--- src/rtl/reqrsp_mem_responder_pkg.sv ---
// Shared types for the reqrsp memory responder: AMO opcodes, the default
// reqrsp request/response structs and the latency-pipeline entry.
package reqrsp_mem_responder_pkg;

    localparam int unsigned PkgAddrWidth = 32;
    localparam int unsigned PkgDataWidth = 32;

    typedef enum logic [3:0] {
        AMONone = 4'h0,
        AMOSwap = 4'h1,
        AMOAdd  = 4'h2,
        AMOAnd  = 4'h3,
        AMOOr   = 4'h4,
        AMOXor  = 4'h5,
        AMOMax  = 4'h6,
        AMOMaxu = 4'h7,
        AMOMin  = 4'h8,
        AMOMinu = 4'h9,
        AMOLR   = 4'hA,
        AMOSC   = 4'hB
    } amo_op_e;

    typedef struct packed {
        logic [PkgAddrWidth-1:0]   addr;
        logic                      write;
        amo_op_e                   amo;
        logic [PkgDataWidth-1:0]   data;
        logic [PkgDataWidth/8-1:0] strb;
    } req_chan_t;

    typedef struct packed {
        logic [PkgDataWidth-1:0] data;
        logic                    error;
    } rsp_chan_t;

    typedef struct packed {
        logic      q_valid;
        req_chan_t q;
        logic      p_ready;
    } req_t;

    typedef struct packed {
        logic      q_ready;
        logic      p_valid;
        rsp_chan_t p;
    } rsp_t;

    typedef struct packed {
        logic valid;
        logic write;
        logic error;
    } pipe_entry_t;

endpackage

--- src/rtl/reqrsp_mem_responder_fifo.sv ---
// Small synchronous FIFO with optional fall-through: when empty, a pushed
// word is visible on rdata in the same cycle and can be popped directly.
module reqrsp_mem_responder_fifo #(
    parameter bit          FallThrough = 1'b1,
    parameter int unsigned Depth       = 2,
    parameter type         dtype       = logic
) (
    input  logic clk,
    input  logic rst_n,
    input  logic push,
    input  dtype wdata,
    input  logic pop,
    output dtype rdata,
    output logic full,
    output logic empty
);

    localparam int unsigned PtrWidth = (Depth > 1) ? $clog2(Depth) : 1;
    localparam int unsigned CntWidth = $clog2(Depth + 1);

    dtype                mem_q [Depth];
    logic [PtrWidth-1:0] rptr_q, wptr_q;
    logic [CntWidth-1:0] count_q;
    logic                bypass, do_write, do_read;

    assign bypass   = FallThrough && (count_q == '0);
    assign full     = (count_q == CntWidth'(Depth));
    assign empty    = (count_q == '0) && !(FallThrough && push);
    assign rdata    = bypass ? wdata : mem_q[rptr_q];
    // A word that falls through and is popped in the same cycle is never stored.
    assign do_write = push && !full && !(bypass && pop);
    assign do_read  = pop && (count_q != '0);

    always_ff @(posedge clk or negedge rst_n) begin
        if (!rst_n) begin
            rptr_q  <= '0;
            wptr_q  <= '0;
            count_q <= '0;
        end else begin
            if (do_write) begin
                wptr_q <= (wptr_q == PtrWidth'(Depth - 1)) ? '0 : wptr_q + PtrWidth'(1);
            end
            if (do_read) begin
                rptr_q <= (rptr_q == PtrWidth'(Depth - 1)) ? '0 : rptr_q + PtrWidth'(1);
            end
            if (do_write && !do_read) begin
                count_q <= count_q + CntWidth'(1);
            end else if (do_read && !do_write) begin
                count_q <= count_q - CntWidth'(1);
            end
        end
    end

    always_ff @(posedge clk) begin
        if (do_write) begin
            mem_q[wptr_q] <= wdata;
        end
    end

endmodule

--- src/rtl/reqrsp_mem_responder.sv ---
// Terminating reqrsp responder: turns requests into fixed-latency SRAM
// accesses and returns one in-order response per accepted request.
module reqrsp_mem_responder
    import reqrsp_mem_responder_pkg::*;
#(
    parameter int unsigned AddrWidth  = PkgAddrWidth,
    parameter int unsigned DataWidth  = PkgDataWidth,
    parameter type         req_t      = reqrsp_mem_responder_pkg::req_t,
    parameter type         rsp_t      = reqrsp_mem_responder_pkg::rsp_t,
    parameter type         rsp_chan_t = reqrsp_mem_responder_pkg::rsp_chan_t,
    parameter int unsigned MemLatency = 1,
    parameter int unsigned Depth      = 2
) (
    input  logic                   clk_i,
    input  logic                   rst_ni,
    input  req_t                   reqrsp_req_i,
    output rsp_t                   reqrsp_rsp_o,
    output logic                   mem_req_o,
    input  logic                   mem_gnt_i,
    output logic [AddrWidth-1:0]   mem_addr_o,
    output logic                   mem_we_o,
    output logic [DataWidth-1:0]   mem_wdata_o,
    output logic [DataWidth/8-1:0] mem_be_o,
    input  logic [DataWidth-1:0]   mem_rdata_i
);

    localparam int unsigned CntWidth = $clog2(Depth + 1);

    logic [CntWidth-1:0] cnt_q, cnt_d;
    logic                credit_ok, is_amo, q_ready, q_hs, p_hs;
    pipe_entry_t         pipe_q [MemLatency];
    pipe_entry_t         pipe_in, pipe_out;
    rsp_chan_t           fifo_in, fifo_out;
    logic                fifo_push, fifo_full, fifo_empty;

    assign is_amo    = (reqrsp_req_i.q.amo != AMONone);
    assign credit_ok = (cnt_q < CntWidth'(Depth));
    assign mem_req_o = reqrsp_req_i.q_valid && credit_ok && !is_amo;
    assign q_ready   = reqrsp_req_i.q_valid && credit_ok && (is_amo || mem_gnt_i);
    assign q_hs      = q_ready;
    assign p_hs      = !fifo_empty && reqrsp_req_i.p_ready;

    assign mem_addr_o  = reqrsp_req_i.q.addr;
    assign mem_we_o    = reqrsp_req_i.q.write;
    assign mem_wdata_o = reqrsp_req_i.q.data;
    assign mem_be_o    = reqrsp_req_i.q.write ? reqrsp_req_i.q.strb : '1;

    always_comb begin
        reqrsp_rsp_o         = '0;
        reqrsp_rsp_o.q_ready = q_ready;
        reqrsp_rsp_o.p_valid = !fifo_empty;
        reqrsp_rsp_o.p       = fifo_out;
    end

    always_comb begin
        cnt_d = cnt_q;
        if (q_hs && !p_hs) begin
            cnt_d = cnt_q + CntWidth'(1);
        end else if (p_hs && !q_hs) begin
            cnt_d = cnt_q - CntWidth'(1);
        end
    end

    always_ff @(posedge clk_i or negedge rst_ni) begin
        if (!rst_ni) begin
            cnt_q <= '0;
        end else begin
            cnt_q <= cnt_d;
        end
    end

    always_comb begin
        pipe_in       = '0;
        pipe_in.valid = 1'b1;
        pipe_in.write = reqrsp_req_i.q.write;
        pipe_in.error = is_amo;
    end

    // Stage MemLatency-1 lines up with mem_rdata_i of the same access.
    always_ff @(posedge clk_i or negedge rst_ni) begin
        if (!rst_ni) begin
            for (int unsigned i = 0; i < MemLatency; i++) begin
                pipe_q[i] <= '0;
            end
        end else begin
            pipe_q[0] <= q_hs ? pipe_in : '0;
            for (int unsigned i = 1; i < MemLatency; i++) begin
                pipe_q[i] <= pipe_q[i-1];
            end
        end
    end

    assign pipe_out  = pipe_q[MemLatency-1];
    assign fifo_push = pipe_out.valid;

    always_comb begin
        fifo_in       = '0;
        fifo_in.error = pipe_out.valid && pipe_out.error;
        if (pipe_out.valid && !pipe_out.write && !pipe_out.error) begin
            fifo_in.data = mem_rdata_i;
        end
    end

    reqrsp_mem_responder_fifo #(
        .FallThrough (1'b1),
        .Depth       (Depth),
        .dtype       (rsp_chan_t)
    ) i_rsp_fifo (
        .clk   (clk_i),
        .rst_n (rst_ni),
        .push  (fifo_push),
        .wdata (fifo_in),
        .pop   (p_hs),
        .rdata (fifo_out),
        .full  (fifo_full),
        .empty (fifo_empty)
    );

    assert property (@(posedge clk_i) disable iff (!rst_ni) !(fifo_push && fifo_full));
    assert property (@(posedge clk_i) disable iff (!rst_ni) cnt_q <= CntWidth'(Depth));
    assert property (@(posedge clk_i) disable iff (!rst_ni)
        (reqrsp_req_i.q_valid && !q_ready) |=> (reqrsp_req_i.q_valid && $stable(reqrsp_req_i.q)));

endmodule
--- config.mk ---
export PLATFORM = asap7
export DESIGN_NAME = reqrsp_mem_responder
export DESIGN_NICKNAME = d
export VERILOG_FILES = /design/src/rtl/reqrsp_mem_responder_pkg.sv /design/src/rtl/reqrsp_mem_responder_fifo.sv /design/src/rtl/reqrsp_mem_responder.sv
export SDC_FILE = /design/constraint.sdc
export NUM_CORES = 1
export LEC_CHECK = 0
export BUFFER_PORTS_ARGS = -buffer_cell BUFx2_ASAP7_75t_R
export CAP_MARGIN = 20
export CORE_ASPECT_RATIO = 0.5
export CORE_MARGIN = 1
export CORE_UTILIZATION = 50
export CORNER = BC
export DETAILED_ROUTE_END_ITERATION = 10
export PLACE_DENSITY_LB_ADDON = 0.25
export SETUP_SLACK_MARGIN = 10.0
export SLEW_MARGIN = 20
export SYNTH_ARGS = -nofsm -noshare
export SYNTH_HDL_FRONTEND = slang
export SYNTH_HIERARCHICAL = 1
export SYNTH_MINIMUM_KEEP_SIZE = 0
export SYNTH_SLANG_ARGS = --single-unit
--- constraint.sdc ---
# times in ps, capacitances in fF
create_clock -name clk_i -period 310 [get_ports clk_i]
set_clock_uncertainty 10 [all_clocks]
set_input_delay 31 -clock clk_i [delete_from_list [all_inputs] [get_ports clk_i]]
set_output_delay 31 -clock clk_i [all_outputs]
set_load 1 [all_outputs]
# --- Yosys cells after proc, flatten, opt, wreduce, memory -nomap -nowiden ---
# Memory sizes are Yosys's and may differ from the RTL's.
# Cells that the tools add are included.
classes:
  n_eq_ne: 1
  add_sub_neg: 6
  mul: 0
  n_div: 0
  muxes: 12
  n_reduce_logical: 33
  shift: 0
  bitwise: 0
  n_lt_le_gt_ge: 1
op_table:
  columns: ["op", "n"]
  rows:
  - ["33-bit 2-to-1 mux", 1]
  - ["32-bit 2-to-1 mux", 1]
  - ["1-bit logical AND", 16]
  - ["1-bit logical NOT", 11]
  - ["2-bit 2-to-1 mux", 4]
  - ["2-bit nonzero test", 3]
  - ["2-bit by 1-bit adder with 2-bit output (second input constant)", 2]
  - ["1-bit 2-to-1 mux", 4]
  - ["4-bit 2-to-1 mux", 1]
  - ["4-bit nonzero test", 1]
  - ["2-bit by 1-bit subtractor with 2-bit output (second input constant)", 2]
  - ["3-bit 2-to-1 mux", 1]
  - ["1-bit adder (second input constant)", 2]
  - ["2-bit equality test (second input constant)", 1]
  - ["2-bit logical NOT", 1]
  - ["2-bit < comparator (second input constant)", 1]
  - ["1-bit logical OR", 1]
word_totals:
  latch_bits: 0
  output_inout_bits: 105
  ff_bits: 9
  mem_count: 1
  rom_bits: 0
  mem_bits_rw: 66
  elab_cells: 61
mem_list:
  columns: ["memory", "words", "width", "read_ports", "rd_ports_with_merged_regs", "write_ports", "line_no", "text"]
  rows:
  - ["i_rsp_fifo.mem_q", 2, 33, 1, 0, 1, "reqrsp_mem_responder_fifo.sv:21", "dtype mem_q [Depth];"]

# --- Depth between registers and ports, before layout ---
# Gate-level depths: netlist (run 1).
depth:
  ltp_word: 11
  mapped_depth: 10
  depth_no_buf: 9

# --- By module ---
# The synthesis (run 1) kept the hierarchy.
by_module_without_submodules:
  columns: ["module", "instances", "cells_each", "area_each_um2"]
  rows:
  - ["reqrsp_mem_responder_fifo", 1, 427, 50.928]
  - ["reqrsp_mem_responder", 1, 137, 12.276]

# --- Worst setup path before layout (run 1) ---
# No wires, ideal clock.
synth_timing:
  path_type: "register -> register"
  start: "register i_rsp_fifo.count_q[1]"
  end: "memory i_rsp_fifo/mem_q[1][23] (netlist name)"
  path_slack_ps: 45.4
  required_time_ps: 285.0
  path_stages_with_launch: 11
  period_less_slack_ps: 264.6
  setup_time_ps: 15.0
  arrival_ps: 239.6
  path_cell_list: "DFFASRHQNx1 > AND2x2 > BUFx2 > AND2x2 > INVx1 > AND2x2 > OA21x2 > BUFx6f > BUFx3 > OR3x1 > OA21x2"
synth_lines:
  columns: ["item", "line_no", "text"]
  rows:
  - ["start, declared", "reqrsp_mem_responder_fifo.sv:23", "logic [CntWidth-1:0] count_q;"]
  - ["start signal, assigned", "reqrsp_mem_responder_fifo.sv:47", "count_q <= count_q + CntWidth'(1);"]
  - ["start signal, assigned", "reqrsp_mem_responder_fifo.sv:49", "count_q <= count_q - CntWidth'(1);"]
  - ["end, declared", "reqrsp_mem_responder_fifo.sv:21", null]

# --- Worst setup path after layout (run 1) ---
layout_timing:
  start: "register pipe_q (netlist bit fifo_push)"
  end: "memory i_rsp_fifo/mem_q[0][19] (netlist name)"
layout_via:
  elab_chain_cells: 9
  elab_cells_between_ends: 13
  classes_between: "3 x mux; 10 x reduce/logical"
layout_rtl:
  columns: ["item", "line_no", "text"]
  rows:
  - ["start, declared", "reqrsp_mem_responder.sv:31", "pipe_entry_t pipe_q [MemLatency];"]
  - ["start signal, assigned by index", "reqrsp_mem_responder.sv:88", "pipe_q[i] <= pipe_q[i-1];"]
  - ["1-bit logical NOT", "reqrsp_mem_responder_fifo.sv:28", "assign empty = (count_q == '0) && !(FallThrough && push);"]
  - ["1-bit logical AND", "reqrsp_mem_responder_fifo.sv:28", null]
  - ["named net fifo_empty", "reqrsp_mem_responder.sv:34", "logic fifo_push, fifo_full, fifo_empty;"]
  - ["1-bit logical NOT", "reqrsp_mem_responder.sv:41", "assign p_hs = !fifo_empty && reqrsp_req_i.p_ready;"]
  - ["1-bit logical AND", "reqrsp_mem_responder.sv:41", null]
  - ["named net p_hs", "reqrsp_mem_responder.sv:30", "logic credit_ok, is_amo, q_ready, q_hs, p_hs;"]
  - ["1-bit logical AND", "reqrsp_mem_responder_fifo.sv:31", "assign do_write = push && !full && !(bypass && pop);"]
  - ["1-bit logical NOT", "reqrsp_mem_responder_fifo.sv:31", null]
  - ["1-bit logical AND", "reqrsp_mem_responder_fifo.sv:31", null]
  - ["1-bit 2-to-1 mux", "reqrsp_mem_responder_fifo.sv:55", "if (do_write) begin"]
  - ["1-bit 2-to-1 mux (not written as such)", "reqrsp_mem_responder_fifo.sv:56", "mem_q[wptr_q] <= wdata;"]
# The timed path passes the listed nets, and every way through them passes these cells.

==> results by group, run 1 <==
Final layout
  • Flip-flop and latch area: 22.7 µm²
  • Nets@finish: 693
  • Share of layout cells above drive strength 1: 0.459
  • Syn-to-layout area delta: 6.81%
  • Multi-input logic area: 29.0 µm²
  • N_diodes: 0
  • Fill cell count: 714

Clock tree
  • Clock buffer depth: 2
  • Worst-path clk slew: 19 ps
  • H-tree depth: 3
  • Clk Latency, worst-skew pair: 48 ps
  • Root Buffer: BUFx4
  • # clock sinks: 75
  • CTS buffer count: 9
  • CTS tree: built
  • Setup bufs post-CTS: 0

Synth
  • Post-synth top area share: 0.304
  • Synth async-reset ratio: 0.120
  • Syn Area/Cell: 0.112 µm²
  • Mapped Area: 63.2 µm²
  • Area contributors post-synth: DFFHQNx1, OA21x2, BUFx2
  • Top-count cell post-synth: BUFx2
  • Count of state elements after synthesis: 75
  • Register area share after synthesis: 0.358
  • Unique masters post-synth: 22
  • Top_reg_cell synth: DFFHQNx1
  • Commonest cells post-synth: BUFx2, INVx1, OA21x2
  • Synthesized instance count: 564
  • Yosys warns: 33
  • Largest area contributor in the netlist: DFFHQNx1

Worst setup path
  • Kind of critical path: reg -> reg
  • Worst-path fanout max: 33
  • Slowest stage cell, crit path: NOR2x2
  • Worst Setup Start Kind: register
  • Worst endpoint required time: 346 ps
  • Cell chain of the critical path: INVx1 > INVx2 > AND2x2 > INVx1 > AND2x2 > OA21x2 > BUFx3 > NOR2x2 > OA21x2
  • CP Capture Type: register
  • WP data arrival: 325 ps
  • Worst path top cell family by delay: simple AND/OR/NAND/NOR gates
  • Max incr delay on CP: 49 ps
  • R2R Setup Slk: 21 ps
  • Buf+Inv Stages, Crit Path: 4

Flow run
  • MaxCap Viol Count: 0

Route
  • Via Count: 4545
  • M2 wire length: 501 µm
  • WL/cell: 2.02 µm
  • Remaining DRCs: 0
  • Initial DRC count: 70
  • Drt pass-1 iters: 3
  • Detail Route Antenna Nets: 0
  • M3 Wirelength: 550 µm
  • Via density: 7.04
  • Routed WL: 1.30 mm
  • M4 Wirelength: 137 µm

Timing
  • Max-slew headroom: 0.694
  • Final setup TNS: 0 ps
  • Min Tclk post-route: 289 ps
  • RSZ-0062 raised after global routing: false
  • Crit share post-route: 0.932
  • Final hold violations: 0
  • Worst-Margin Slew: 98.0 ps
  • Setup violators final: 0
  • Max Clk Rate: 3460 MHz
  • Slew Limit Fails: 0

Status
  • Status: finished clean

Placement
  • Input/output buffers: 86
  • Final HPWL DP: 878 µm
  • Routability congestion estimate: 0.545

Floorplan
  • Initial Utilization: 0.510
  • # IOs: 215
  • Core area: 124 µm²
  • Die height: 9.95 µm
  • Die area: 178 µm²
  • Rows: 29
  • Die width: 17.9 µm

Global route
  • Global route overflow: 0
  • Largest net degree at the start of global routing: 45
  • Total track usage: 0.0900
  • First-pass GRT wire length: 2.05 mm
  • Vias in the first global route: 4340

Power
  • Power Total: 683 µW
  • Leak pwr: 0.0512 µW
  • Maximum vdd drop: 2.98 mV
  • PD cells: 10100 mW/mm²

Worst hold path
  • Type of the worst min-delay path: in -> async
## metal layers
| metal | track usage | up-vias | part of all wire |
|---|---|---|---|
| M6 | 0 | 0 | 0 |
| M1 | - | 1793 | - |
| M5 | 0.0535 | 4 | 0.088 |
| M2 | 0.194 | 2319 | 0.38 |
| M3 | 0.158 | 265 | 0.42 |
| M4 | 0.0417 | 164 | 0.11 |
| M7 | 0 | - | 0 |
## worst register-to-register path, stage delays in order, from the launching register on
cell and delay, ps:
DFFASRHQNx1 46, INVx1 25, INVx2 13, AND2x2 20, INVx1 9, AND2x2 24
OA21x2 23, BUFx3 29, NOR2x2 51, OA21x2 39
## cell usage in the layout (no fill, tap or decap)
cell type / synthesis / routed
NOR2x2: 1 / 1
OA21x2: 68 / 68
INVx6: 0 / 1
NOR2x1: 4 / 4
INVx2: 2 / 2
BUFx4f: 0 / 2
AO21x1: 35 / 35
XNOR2x2: 3 / 3
AND3x1: 6 / 6
OR3x1: 67 / 67
AOI21x1: 1 / 1
INVx1: 78 / 78
OR4x1: 2 / 2
BUFx24: 0 / 2
DFFHQNx1: 66 / 66
INVx3: 0 / 2
BUFx6f: 5 / 3
BUFx4: 0 / 9
NAND2x1: 41 / 40
BUFx2: 92 / 93
AND2x2: 38 / 38
BUFx3: 6 / 8
OR2x2: 2 / 2
NAND2x2: 0 / 1
OA211x2: 35 / 35
DFFASRHQNx1: 9 / 9
AO32x1: 1 / 1
TIEHIx1: 2 / 9
## final cells by class
cell class              instances  share of cell area
repair buffers                104               0.117
clock inverters                 3             0.00389
tie cells                       9             0.00583
flip-flops and latches         75               0.336
multi-input cells             304               0.430
inverters                      80              0.0523
well taps                      58              0.0251
clock buffers                  13              0.0300
## logic make-up (layout without fill, tap and decap cells)
group / count (synthesis) / after routing / synth area share
xor+xnor: 3 / 3 / 0.00761
buf+inv: 183 / 200 / 0.182
other cells: 2 / 9 / 0.00138
flops: 75 / 75 / 0.358
compound gates: 140 / 140 / 0.227
simple gates: 161 / 161 / 0.224
## final timing paths
| check | startpoint | cells past startpoint | to |
|---|---|---|---|
| worst max-delay path | fifo_push | 9 | i_rsp_fifo/mem_q[0][19] |
| worst min-delay path | rst_ni | 4 | i_rsp_fifo/rptr_q |
| worst max register to register | fifo_push | 9 | i_rsp_fifo/mem_q[0][19] |
| worst min register to register | i_rsp_fifo/mem_q[1][22] | 2 | i_rsp_fifo/mem_q[1][22] |
| max in group asynchronous | rst_ni | 4 | i_rsp_fifo/wptr_q |
| min in group clk_i | reqrsp_req_i[41] | 3 | pipe_out[1] |
## state kept, by name, indices dropped and copies added, names as in the netlist
| register | cells |
|---|---|
| i_rsp_fifo/mem_q | 66 |
| cnt_q | 2 |
| i_rsp_fifo/count_q | 2 |
| pipe_out | 2 |
| fifo_push | 1 |
| i_rsp_fifo/rptr_q | 1 |
| i_rsp_fifo/wptr_q | 1 |
## where the power goes
part	internal, µW	leakage, µW	switching (µW)
registers	345	0.0118	0
clock network	176	0.00197	141
logic	12.8	0.0374	7.38
## stage by stage
step / hold WS, ps / utilization / std cells / area [µm²] / setup slack [ps]
detailed placement: 26.0 / 0.522 / 623 / 64.6 / 20.9
CTS: 3.09 / 0.544 / 646 / 67.4 / 15.9
global route: 2.46 / 0.545 / 646 / 67.5 / 14.3
floorplan: 4.10 / - / 571 / 63.5 / 45.4
global placement: 26.0 / 0.522 / 623 / 64.6 / 27.2
finish: 3.56 / 0.545 / 646 / 67.5 / 21.0
## what timing repair did
item	CTS	global route
hold buffers	7	0
gates resized for setup	0	1
endpoints found under the hold margin	12	0
setup endpoints to repair	0	33
(Power assumes the default switching activity.)
==> inputs of run 2 (changes only) <==
- ABC_AREA: unset -> 1
- CORE_UTILIZATION: 50 -> 52
==> results by group, run 2 <==
Global route
  • First-pass GRT wire length: 2.23 mm (+9.0%)
  • Global route overflow: 0 (unchanged)
  • Vias in the first global route: 4922 (+13%)
  • Total track usage: 0.0824 (-0.00764)
  • Largest net degree at the start of global routing: 68 (+51%)

Placement
  • Input/output buffers: 86 (unchanged)
  • Final HPWL DP: 942 µm (+7.3%)
  • Cells after DPL: 706 (+13%)
  • Routability congestion estimate: 0.527 (-3.3%)

Floorplan
  • Die area: 208 µm² (+17%)
  • Core area: 146 µm² (+17%)
  • Rows: 31 (+6.9%)
  • Die width: 19.4 µm (+8.5%)
  • Initial Utilization: 0.542 (+0.0321)
  • Die height: 10.7 µm (+7.6%)
  • # IOs: 215 (unchanged)

Route
  • Routed WL: 1.35 mm (+3.1%)
  • Drt pass-1 iters: 3 (unchanged)
  • Via Count: 5088 (+12%)
  • Via density: 6.96 (-1.1%)
  • Remaining DRCs: 0 (unchanged)
  • Initial DRC count: 69 (-1.4%)
  • WL/cell: 1.84 µm (-8.8%)
  • M2 wire length: 524 µm (+4.6%)
  • Detail Route Antenna Nets: 0 (unchanged)
  • M3 Wirelength: 612 µm (+11%)
  • M4 Wirelength: 124 µm (-9.5%)

Power
  • Sequential power share: 0.283 (-0.223)
  • Int Pwr: 1350 µW (+150%)
  • Clock share of power: 0.102 (-0.363)
  • Sw frac: 0.459 (+0.241)
  • Combinational power share: 0.614 (+0.584)
  • PD cells: 30100 mW/mm² (+200%)
  • Leak pwr: 0.0493 µW (-3.7%)
  • P_sw: 1140 µW (+670%)
  • Maximum vdd drop: 9.13 mV (+210%)

Final layout
  • Nets@finish: 774 (+12%)
  • Finished Core Util: 0.569 (+0.0237)
  • Max reg flops: 66 (unchanged)
  • Post-Layout Cell Count: 731 (+13%)
  • Syn-to-layout area delta: 4.86%
  • Fill cell count: 787 (+10%)
  • Most frequent cells in the layout: OAI21x1, BUFx2, INVx1, NAND2x1
  • N_diodes: 0 (unchanged)
  • Share of layout cells above drive strength 1: 0.369 (-0.0900)
  • Most flops, register: i_rsp_fifo/mem_q
  • Most common cell after layout, fill and taps aside: OAI21x1

Clock tree
  • CTS tree: built
  • # clock sinks: 75 (unchanged)
  • Worst-path clk slew: 19 ps (about the same)
  • Root Buffer: BUFx4
  • H-tree depth: 3 (unchanged)
  • Clock buffer depth: 2 (unchanged)
  • Clk Latency, worst-skew pair: 48 ps (about the same)
  • CTS buffer count: 9 (unchanged)

Synth
  • Mapped Area: 78.9 µm² (+25%)
  • Syn Area/Cell: 0.122 µm² (+8.8%)
  • Yosys warns: 33 (unchanged)
  • Synthesized instance count: 647 (+15%)

Worst setup path
  • Worst Reg2Reg Path Length in Cells: 10 (+1)
  • Buf+Inv Stages, Crit Path: 2 (-2)
  • Cell chain of the critical path: NAND2x2 > BUFx6f > OAI21x1 > OA22x2 > BUFx2
  • Max incr delay on CP: 59 ps (+10 ps)
  • WP data arrival: 248 ps (-77 ps)
  • Crit path depth: 5 (-4)
  • Slowest stage cell, crit path: DFFASRHQNx1
  • Worst path top cell family by delay: flip-flops
  • Kind of critical path: reg -> out
  • Worst Setup Start Kind: register
  • CP Capture Type: primary output
  • Worst endpoint required time: 269 ps (-77 ps)
  • Worst-path fanout max: 67 (+100%)

Timing
  • Worst-Margin Slew: 144 ps (+45.8 ps)
  • Crit share post-route: 0.931 (-0.00114)
  • Max-slew headroom: 0.551 (-0.143)
  • Slew Limit Fails: 0 (unchanged)
  • Max Clk Rate: 3460 MHz (+0.12%)
  • Final setup TNS: 0 ps (unchanged)
  • RSZ-0062 raised after global routing: false
  • Final hold violations: 0 (unchanged)
  • Setup violators final: 0 (unchanged)
  • Min Tclk post-route: 289 ps (-0.355 ps)

Worst hold path
  • Type of the worst min-delay path: in -> async

Status
  • Status: finished clean

Flow run
  • MaxCap Viol Count: 0 (unchanged)
run 2: worst paths after layout:
kind / start / to / slack [ps]
worst min register to register: i_rsp_fifo/mem_q[0][27] / i_rsp_fifo/mem_q[0][27] / 33
worst max-delay path: i_rsp_fifo/count_q[1] / reqrsp_rsp_o[22] / 21
min in group clk_i: reqrsp_req_i[74] / pipe_out[0] / 3
max in group asynchronous: rst_ni / i_rsp_fifo/count_q[1] / 273
worst max register to register: i_rsp_fifo/count_q[1] / i_rsp_fifo/mem_q[1][3] / 54
worst min-delay path: rst_ni / i_rsp_fifo/rptr_q / 2
run 2: power by group through the flow:
stage	Sequential [µW]	Clock (µW)	Combinational, µW
after floorplan	709	0	1320
after global placement	723	0	1520
after detailed placement	725	0	1520
after CTS	709	257	1530
after global routing	712	268	1600
final	705	255	1530
run 2: metrics by stage:
stage / hold slack (ps) / power [µW] / instance area [µm²] / setup slack (ps)
2_1_floorplan: 4.10 / 2030 / 79.2 / 55.3
3_3_place_gp: 25.8 / 2240 / 80.4 / 53.4
3_5_place_dp: 25.7 / 2250 / 80.4 / 50.8
4_1_cts: 1.50 / 2490 / 82.6 / 23.2
5_1_grt: 1.04 / 2580 / 82.8 / 15.8
6_report: 2.41 / 2490 / 82.8 / 21.4
run 2: final cells by class:
type,count,area [µm²],share of cell area
clock inverters,3,0.219,0.00264
inverters,83,3.75,0.0453
multi-input cells,374,43.6,0.527
flip-flops and latches,75,22.7,0.274
clock buffers,13,1.50,0.0181
well taps,62,1.81,0.0218
repair buffers,112,8.79,0.106
tie cells,9,0.394,0.00476
run 2: per-layer routing:
metal	up-vias	share of wire	track usage
M1	2011	-	-
M2	2692	0.39	0.172
M3	205	0.46	0.160
M4	170	0.092	0.0377
M5	10	0.061	0.0330
M6	0	0.00074	0.00119
M7	-	0	0
run 2: worst reg2reg max path: cells and delay by family, from the launching register on:
family	cells	stage delay [ps]
flip-flops	1	59
AO/OA/AOI/OAI	1	19
buffers and inverters	3	51
AND/OR/NAND/NOR	6	110
run 2: repair_timing:
item / 4_1_cts / 5_1_grt
resized for setup: 0 / 0
setup buffers: 0 / 2
endpoints found under the setup margin: 0 / 2
hold buffers: 7 / 0
hold endpoints to repair: 11 / 0
==> inputs of run 3 (changes only) <==
- CORE_UTILIZATION: 52 -> 30
- RECOVER_POWER: unset -> 25
==> results by group, run 3 (synthesis gave the netlist of run 2 again) <==
Power
  • Sequential power share: 0.282 (about the same)
  • Sw frac: 0.454 (-0.00462)
  • PD cells: 30400 mW/mm² (+1.2%)
  • Clock share of power: 0.116 (+0.014)
  • P_sw: 1150 µW (+0.84%)
  • Combinational power share: 0.603 (-0.011)
  • Leak pwr: 0.0493 µW (about the same)
  • Maximum vdd drop: 10.3 mV (+13%)
  • Int Pwr: 1380 µW (+2.7%)

Final layout
  • Syn-to-layout area delta: 5.58%
  • N_diodes: 0 (unchanged)
  • Most common cell after layout, fill and taps aside: OAI21x1
  • Post-Layout Cell Count: 746 (+2.1%)
  • Max reg flops: 66 (unchanged)
  • Most flops, register: i_rsp_fifo/mem_q
  • Nets@finish: 767 (-0.90%)
  • Final instance area: 83.3 µm² (+0.69%)
  • Fill cell count: 1256 (+60%)
  • Share of layout cells above drive strength 1: 0.363 (-0.00667)
  • Most frequent cells in the layout: OAI21x1, BUFx2, INVx1, NAND2x1

Worst setup path
  • Worst Reg2Reg Path Length in Cells: 10 (unchanged)
  • Worst Setup Start Kind: register
  • R2R Setup Slk: 56 ps (+2 ps)
  • Worst flop-to-flop path endpoint: i_rsp_fifo/mem_q[1][25]
  • Kind of critical path: reg -> out
  • WP data arrival: 247 ps (about the same)
  • Worst endpoint required time: 269 ps (about the same)
  • FF-to-FF Start: i_rsp_fifo/count_q[0]
  • Worst-path fanout max: 67 (unchanged)
  • Critical Path Source: i_rsp_fifo/count_q[0]
  • CP Capture Type: primary output

Clock tree
  • H-tree depth: 3 (unchanged)
  • Root Buffer: BUFx8
  • Resize count post-CTS: 0 (unchanged)
  • Worst-path clk slew: 12 ps (-7 ps)
  • Clk Latency, worst-skew pair: 41 ps (-6 ps)
  • # clock sinks: 75 (unchanged)
  • CTS tree: built
  • CTS buffer count: 9 (unchanged)
  • Clock buffer depth: 2 (unchanged)

Placement
  • Pre-CTS WS: 55.6 ps (+4.79 ps)
  • Cells after DPL: 724 (+2.5%)
  • Routability congestion estimate: 0.529 (+0.44%)
  • Post-DP Area: 80.8 µm² (+0.51%)
  • Input/output buffers: 86 (unchanged)
  • Final HPWL DP: 983 µm (+4.3%)

Status
  • Status: finished clean

Timing
  • Final setup TNS: 0 ps (unchanged)
  • Max Clk Rate: 3470 MHz (about the same)
  • Max-slew headroom: 0.578 (+0.0273)
  • Worst-Margin Slew: 135 ps (-8.73 ps)
  • RSZ-0062 raised after global routing: false
  • PnR worst setup slack: 21.6 ps (+0.267 ps)
  • Crit share post-route: 0.930 (about the same)
  • Setup violators final: 0 (unchanged)
  • Slew Limit Fails: 0 (unchanged)
  • Final hold violations: 0 (unchanged)
  • Min Tclk post-route: 288 ps (-0.267 ps)

Worst hold path
  • Hold endpoint: i_rsp_fifo/count_q[0]
  • Hold Path Stages: 3
  • Hold_sp: reqrsp_req_i[0]
  • Type of the worst min-delay path: in -> reg

Route
  • WL/cell: 1.98 µm (+7.6%)
  • Via Count: 5008 (-1.6%)
  • Via density: 6.71 (-3.6%)
  • Initial DRC count: 61 (-12%)
  • Detail Route Antenna Nets: 0 (unchanged)
  • Remaining DRCs: 0 (unchanged)
  • Routed WL: 1.48 mm (+9.8%)
  • Drt pass-1 iters: 4 (+1)

Floorplan
  • # IOs: 215 (unchanged)
  • Core area: 260 µm² (+78%)
  • Die area: 336 µm² (+61%)
  • Initial Utilization: 0.304 (-0.238)
  • Die width: 24.9 µm (+28%)
  • Rows: 42 (+35%)
  • Die height: 13.5 µm (+26%)

Global route
  • First-pass GRT wire length: 2.43 mm (+8.6%)
  • Largest net degree at the start of global routing: 68 (unchanged)
  • Global route overflow: 0 (unchanged)
  • Total track usage: 0.0562 (-0.0262)
  • Vias in the first global route: 5078 (+3.2%)

Flow run
  • MaxCap Viol Count: 0 (unchanged)
==> run 3: what timing repair did <==
item	in CTS	in global routing
setup buffers	0	0
hold buffers	6	0
endpoints found under the hold margin	11	0
==> run 3: layout make-up <==
type	count	area, µm²	area share
Multi-Input combinational cell	374	43.6	0.524
Clock inverter	2	0.146	0.00175
Clock buffer	14	1.98	0.0238
Timing Repair Buffer	105	8.31	0.0997
Inverter	83	3.75	0.0450
Sequential cell	75	22.7	0.272
Tap cell	84	2.45	0.0294
Tie cell	9	0.394	0.00472
==> run 3: power groups by stage <==
stage / Clock [µW] / Combinational (µW) / Sequential, µW
after floorplan: 0 / 1320 / 709
after global placement: 0 / 1540 / 728
after detailed placement: 0 / 1540 / 728
after CTS: 301 / 1540 / 715
after global routing: 313 / 1620 / 722
final: 293 / 1530 / 714
==> run 3: per-stage QoR <==
stage	hold slack [ps]	utilization	total power, µW
global placement	26.0	0.311	2270
floorplan	4.10	-	2030
CTS	7.47	0.321	2560
detailed placement	26.0	0.311	2270
global route	8.64	0.321	2650
finish	9.81	0.321	2530
==> run 3: worst max path at each step <==
| stage | end | slack, ps |
|---|---|---|
| 6_report | reqrsp_rsp_o[18] | 22 |
| 5_1_grt | reqrsp_rsp_o[18] | 13 |
| 2_1_floorplan | i_rsp_fifo/mem_q[1][10] | 55 |
| 3_3_place_gp | i_rsp_fifo/mem_q[0][21] | 57 |
| 3_5_place_dp | i_rsp_fifo/mem_q[0][21] | 56 |
| 4_1_cts | reqrsp_rsp_o[30] | 27 |
==> run 3: critical path, cell delays in order, from the launching register on <==
cell	delay, ps
DFFASRHQNx1	64
NAND2x2	18
BUFx6f	36
OAI21x1	18
OA22x2	22
BUFx2	15
==> run 3: per-layer routing <==
| metal | global-route usage | vias to the layer above | wire length (µm) |
|---|---|---|---|
| M1 | - | 1998 | - |
| M2 | 0.125 | 2640 | 624 |
| M3 | 0.105 | 199 | 668 |
| M4 | 0.0238 | 143 | 106 |
| M5 | 0.0173 | 28 | 66 |
| M6 | 0.00503 | 0 | 10 |
| M7 | 0 | - | 0 |
